### src/rtl/serial_subtractor.sv
// Bit-serial unsigned subtractor: LSB-first full-subtractor over WIDTH cycles,
// with registered difference and final borrow presented alongside a one-cycle done pulse.
module serial_subtractor #(
    parameter int WIDTH = 8
) (
    input  logic             clk,
    input  logic             rst,
    input  logic             start,
    input  logic [WIDTH-1:0] in_a,
    input  logic [WIDTH-1:0] in_b,
    output logic             busy,
    output logic             done,
    output logic [WIDTH-1:0] out_d,
    output logic             out_e
);

    localparam int CW = $clog2(WIDTH + 1);
    localparam logic [CW-1:0] LAST = CW'(WIDTH - 1);

    typedef enum logic [1:0] {
        IDLE,
        RUN,
        DONE
    } state_t;

    state_t           state_q, state_d;
    logic [WIDTH-1:0] a_sr_q, a_sr_d;
    logic [WIDTH-1:0] b_sr_q, b_sr_d;
    logic [WIDTH-1:0] diff_q, diff_d;
    logic             borrow_q, borrow_d;
    logic [CW-1:0]    cnt_q, cnt_d;
    logic [WIDTH-1:0] out_d_q, out_d_d;
    logic             out_e_q, out_e_d;
    logic             d_bit, e_bit;

    always_ff @(posedge clk) begin
        if (rst) begin
            state_q  <= IDLE;
            a_sr_q   <= '0;
            b_sr_q   <= '0;
            diff_q   <= '0;
            borrow_q <= 1'b0;
            cnt_q    <= '0;
            out_d_q  <= '0;
            out_e_q  <= 1'b0;
        end else begin
            state_q  <= state_d;
            a_sr_q   <= a_sr_d;
            b_sr_q   <= b_sr_d;
            diff_q   <= diff_d;
            borrow_q <= borrow_d;
            cnt_q    <= cnt_d;
            out_d_q  <= out_d_d;
            out_e_q  <= out_e_d;
        end
    end

    always_comb begin
        state_d  = state_q;
        a_sr_d   = a_sr_q;
        b_sr_d   = b_sr_q;
        diff_d   = diff_q;
        borrow_d = borrow_q;
        cnt_d    = cnt_q;
        out_d_d  = out_d_q;
        out_e_d  = out_e_q;

        d_bit = a_sr_q[0] ^ b_sr_q[0] ^ borrow_q;
        e_bit = (~a_sr_q[0] & b_sr_q[0]) | (~a_sr_q[0] & borrow_q) | (b_sr_q[0] & borrow_q);

        case (state_q)
            IDLE: begin
                if (start) begin
                    state_d  = RUN;
                    a_sr_d   = in_a;
                    b_sr_d   = in_b;
                    borrow_d = 1'b0;
                    cnt_d    = '0;
                end
            end
            RUN: begin
                a_sr_d   = a_sr_q >> 1;
                b_sr_d   = b_sr_q >> 1;
                diff_d   = {d_bit, diff_q[WIDTH-1:1]};
                borrow_d = e_bit;
                cnt_d    = cnt_q + 1'b1;
                // Last bit: publish the fully shifted difference in the same edge.
                if (cnt_q == LAST) begin
                    state_d = DONE;
                    out_d_d = {d_bit, diff_q[WIDTH-1:1]};
                    out_e_d = e_bit;
                end
            end
            DONE: begin
                if (start) begin
                    state_d  = RUN;
                    a_sr_d   = in_a;
                    b_sr_d   = in_b;
                    borrow_d = 1'b0;
                    cnt_d    = '0;
                end else begin
                    state_d = IDLE;
                end
            end
            default: state_d = IDLE;
        endcase
    end

    assign busy  = (state_q == RUN);
    assign done  = (state_q == DONE);
    assign out_d = out_d_q;
    assign out_e = out_e_q;

endmodule

### config.mk
export PLATFORM = asap7
export DESIGN_NAME = serial_subtractor
export DESIGN_NICKNAME = d
export VERILOG_FILES = /design/src/rtl/serial_subtractor.sv
export SDC_FILE = /design/constraint.sdc
export NUM_CORES = 1
export LEC_CHECK = 0
export BUFFER_PORTS_ARGS = -buffer_cell BUFx2_ASAP7_75t_R
export CAP_MARGIN = 20
export CORE_AREA = 1.2 1.2 8.5 8.7
export CORNER = BC
export DETAILED_ROUTE_END_ITERATION = 6
export DIE_AREA = 0 0 9.7 9.9
export GPL_TIMING_DRIVEN = 0
export HOLD_SLACK_MARGIN = 6.0
export PLACE_DENSITY = 0.76
export SYNTH_ARGS = -nofsm -noshare
export SYNTH_HDL_FRONTEND = slang
export SYNTH_SLANG_ARGS = --single-unit
### constraint.sdc
# times in ps, capacitances in fF
create_clock -name clk -period 430 [get_ports clk]
set_clock_uncertainty 5 [all_clocks]
set_input_delay 86 -clock clk [delete_from_list [all_inputs] [get_ports clk]]
set_output_delay 86 -clock clk [all_outputs]
set_load 3 [all_outputs]
Yosys cells after proc, flatten, opt, wreduce, memory -nomap -nowiden:

Cells that the tools add are included.

* logic and storage cells: 41
* register bits after elaboration: 40
* input bits: 19

* add/subtract/negate cells: 1
* reductions and logical operators: 6
* equality and inequality tests: 6
* mux-type cells: 12
* bitwise operators: 8

Operators by type and width (count)
* $pmux W8 S2: 2
* $mux W8: 2
* $pmux W4 S2: 1
* $pmux W2 S3: 1
* $reduce_and A2 Y1: 3
* $add A4 B1 Y4 const B: 1
* $eq A4 B3 Y1 const B: 1
* $mux W2: 2
* $mux W4: 1
* $ne A2 B1 Y1 const B: 2
* $and A1 B1 Y1: 3
* $eq A2 B1 Y1 const B: 1
* $eq A2 B2 Y1 const B: 1
* $logic_not A2 Y1: 1
* $mux W1: 2
* $ne A2 B2 Y1 const B: 1
* $or A1 B1 Y1: 2
* $pmux W1 S2: 1
* $reduce_bool A2 Y1: 1
* $reduce_or A2 Y1: 1
* $xor A1 B1 Y1: 2
* $not A1 Y1: 1

Depth between registers and ports, before layout:

* depth in word-level cells: 5
* mapped depth: 5

Worst setup path after synthesis:

No wires, ideal clock.

* path kind: register to output
* start: register state_q[1]
* end: output busy
* arrival: 112.6 ps
* setup slack: 226.4 ps
* buffers on the path: 1
* stages on the path, launching flop included: 4
* path through: DFFHQNx1 > BUFx2 > NAND2x1 > INVx1

* cells in the longest elaborated chain, start to end: 1

Ends and longest elaborated chain
* start: declaration: line 26 `state_t state_q, state_d;`
* start signal: assignment: line 47 `state_q <= state_d;`
* $eq A2 B1 Y1: line 109 `assign busy = (state_q == RUN);`
* end: declaration: line 11 `output logic busy,`

No other way between the ends.

Worst setup path in the final report:

Same ends and word-level chain as after synthesis.

==> flow_metrics.py <==
metrics = {
    "flow_run": {
        "max-cap-violations": 0,
    },
    "sta": {
        "fmaxAchievable_mhz": 3779,
        "postLayoutSetupSlackWorst_ps": 165.4,
        "hold_viol": 0,
        "setup-tns-final_ps": 0,
        "relSlewSlack": 0.8173,
        "rsz0062_at_grt": "no",
        "final-max-slew-violation-count": 0,
        "layout_worst_path_cycle_share": 0.6154,
        "final_period_minus_worst_setup_slack_ps": 264.6,
        "timing.final.setup_violations": 0,
        "worst_slew_pin_slew_ps": 58.45,
    },
    "route": {
        "route.detailed.wl_per_inst_um": 1.738,
        "m3RoutedLength_um": 243,
        "initialDrtViolationCount": 45,
        "via_count": 2033,
        "wl_m4_um": 38,
        "vias_per_cell": 6.915,
        "first_pass_iters": 4,
        "ant_nets": 0,
        "routed_wl_um": 511,
        "post-route-drc-count": 0,
        "wl_m2_um": 207,
    },
    "placed_design": {
        "portBuffers": 28,
        "routability_driven_placement_congestion_ratio": 0.5133,
        "post_dp_cell_area_um2": 31.42,
        "preCtsSetupSlack_ps": 211.7,
        "detailed_place_hpwl_um": 354.2,
    },
    "global_route": {
        "globalRoute.totalOverflow": 0,
        "overall_routing_resource_usage": 0.06740,
        "first_global_vias": 1933,
        "grt_start_max_net_pins": 14,
        "grt_pass1_wl_um": 855,
    },
    "power_and_ir_drop": {
        "highest_ir_drop_seen_on_vdd_v": 0.002344,
        "power.total_uw": 292.3,
        "total_leakage_power_uw": 0.01913,
        "power_density_nw_per_um2": 9030,
    },
    "layout": {
        "num-nets-final": 259,
        "areaGrowthSynthToFinish_pct": 16.41,
        "drive_gt1_frac": 0.4375,
        "multi_input_logic_area_um2": 12.96,
        "finalInstanceArea_um2": 32.37,
        "number_of_antenna_cells_inserted": 0,
        "final-seq-area_um2": 11.37,
        "layout.filler_cells": 296,
    },
    "synth": {
        "yosys.area.top_type": "DFFHQNx1_ASAP7_75t_R",
        "syn-instance-count": 204,
        "post_synth_num_cell_types": 26,
        "ys_seq_elements": 39,
        "cell_types_with_the_largest_area_share_after_synthesis": "DFFHQNx1_ASAP7_75t_R (41%), AOI211x1_ASAP7_75t_R (9.4%), OA211x2_ASAP7_75t_R (8.4%), OA21x2_ASAP7_75t_R (7.0%), AO32x1_ASAP7_75t_R (6.3%)",
        "yosysWarnings": 1,
        "postSynthNetCount": 224,
        "synthesis.area_per_instance_um2": 0.1363,
        "synthDominantCellAreaShare": 0.4090,
        "synth_sequential_area_ratio": 0.4090,
        "synth.cell_area_um2": 27.80,
    },
    "cts": {
        "clock_tree.root_cell": "BUFx2_ASAP7_75t_R",
        "cts.sinks": 39,
        "clkSlewWorstSetupHoldPaths_ps": 27,
        "ctsResizeCount": 0,
        "clock_latency_reported_for_the_late_side_of_the_worst_skew_pair_ps": 41,
        "cts_buffer_depth": 2,
        "postCtsSetupRepairBufs": 0,
        "holdBufCountCts": 0,
        "h-tree-depth": 2,
        "tritoncts_clock_tree": "done",
        "cts_made_buffers": 5,
    },
    "critical_path": {
        "critical_path.endpoint_type": "primary output",
        "rr_startpoint": "cnt_q[0]",
        "worst-r2r-setup-slack_ps": 265,
        "worstPathMaxFanout": 10,
        "worstPathArrival_ps": 174,
        "worstSetupStartpoint": "state_q[1]",
        "critical_path.endpoint": "busy",
        "path_depth_of_the_worst_reg2reg_path": 4,
        "crit-reg2reg-capture": "out_d[0]",
        "timing.critical_path.required_ps": 339,
        "crit_type": "flip-flop to primary output",
        "crit_path_start_kind": "flip-flop",
    },
    "die": {
        "initial_core_util": 0.5271,
        "placeableCoreArea_um2": 52.75,
        "die_h_um": 9.900,
        "io_pins": 30,
        "placement_rows": 27,
        "floorplan.die.width_um": 9.700,
        "die_area_um2": 96.03,
    },
    "worst_hold_path": {
        "hold_path_class": "flip-flop to flip-flop",
        "min_delay_path_depth": 1,
    },
    "status": {
        "outcome": "completed",
    },
}
cell usage in the layout, fill, tap and decap left out, types with 4 or more instances in the layout:
cell type / synthesis / routed
INVx1_ASAP7_75t_R: 34 / 34
AO32x1_ASAP7_75t_R: 15 / 15
AND5x1_ASAP7_75t_R: 8 / 8
AND3x1_ASAP7_75t_R: 10 / 10
OA21x2_ASAP7_75t_R: 19 / 19
BUFx2_ASAP7_75t_R: 15 / 48
AND4x1_ASAP7_75t_R: 4 / 4
AOI211x1_ASAP7_75t_R: 15 / 15
DFFHQNx1_ASAP7_75t_R: 39 / 39
OA211x2_ASAP7_75t_R: 20 / 20
AND2x2_ASAP7_75t_R: 4 / 4
synth_stat cells (all sizes together):
| library cell | number |
|---|---|
| FA | 1 |
| AO31 | 1 |
| NOR3 | 1 |
| NOR2 | 2 |
| OR3 | 2 |
| AND2 | 4 |
| AO32 | 15 |
| OR4 | 1 |
| AND5 | 8 |
| OA211 | 20 |
| AOI211 | 15 |
| OA31 | 1 |
| AND4 | 4 |
| AND3 | 11 |
| OA21 | 19 |
| INV | 36 |
| NAND2 | 2 |
| BUF | 21 |
| DFFHQN | 39 |
| AOI221 | 1 |
how the worst min path moves through the flow:
stage                     slack [ps]      start   endpoint
final                             36  diff_q[1]  diff_q[1]
after global routing              39   out_d[5]   out_d[5]
after CTS                         36  diff_q[1]  diff_q[1]
after detailed placement          35  diff_q[1]  diff_q[1]
after global placement            35  diff_q[1]  diff_q[1]
after floorplan                   33  diff_q[1]  diff_q[1]
metal layers:
layer / GRT usage / part of all wire / vias up
M6: 0 / 0 / 0
M4: 0.01891 / 0.074 / 24
M2: 0.1606 / 0.41 / 1075
M7: 0 / 0 / -
M3: 0.1235 / 0.48 / 123
M5: 0.02617 / 0.043 / 0
M1: - / - / 811
critical path, cell delays in order, from the launching register on:
cell,delay [ps]
DFFHQNx1_ASAP7_75t_R,43
BUFx2_ASAP7_75t_R,26
NAND2x1_ASAP7_75t_R,35
INVx1_ASAP7_75t_R,10
BUFx2_ASAP7_75t_R,18
flip-flops by register name (all words and copies together), names as in the netlist:
register	count
a_sr_q	8
b_sr_q	8
out_d	8
diff_q	7
cnt_q	4
state_q	2
borrow_q	1
out_e	1
kinds of logic (layout without fill, tap and decap cells):
family                   Yosys count  in the layout  share of synthesized area
AO/OA/AOI/OAI                     72             72                     0.3346
adder cells (fa/ha/maj)            1              1                   0.007341
buffers and inverters             57             93                     0.1248
flip-flops                        39             39                     0.4090
AND/OR/NAND/NOR                   35             35                     0.1243
per-stage QoR:
step / hold WS [ps] / util / instances
global route: 38.69 / 0.6136 / 294
detailed placement: 35.02 / 0.5956 / 286
floorplan: 32.90 / - / 204
finish: 35.97 / 0.6136 / 294
CTS: 36.15 / 0.6136 / 294
global placement: 34.80 / 0.5956 / 286
power breakdown:
| part | internal [uW] | switching (uW) |
|---|---|---|
| clock | 49.4 | 49.8 |
| combinational | 21.9 | 21.8 |
| sequential | 145 | 4.12 |
layout make-up:
cell class,instances,area share
Timing Repair Buffer,28,0.06306
Inverter,36,0.05000
Clock inverter,2,0.004505
Tap cell,54,0.04865
Buffer,21,0.05721
Clock buffer,6,0.02477
Multi-Input combinational cell,108,0.4004
Sequential cell,39,0.3514
(Power assumes the default switching activity.)
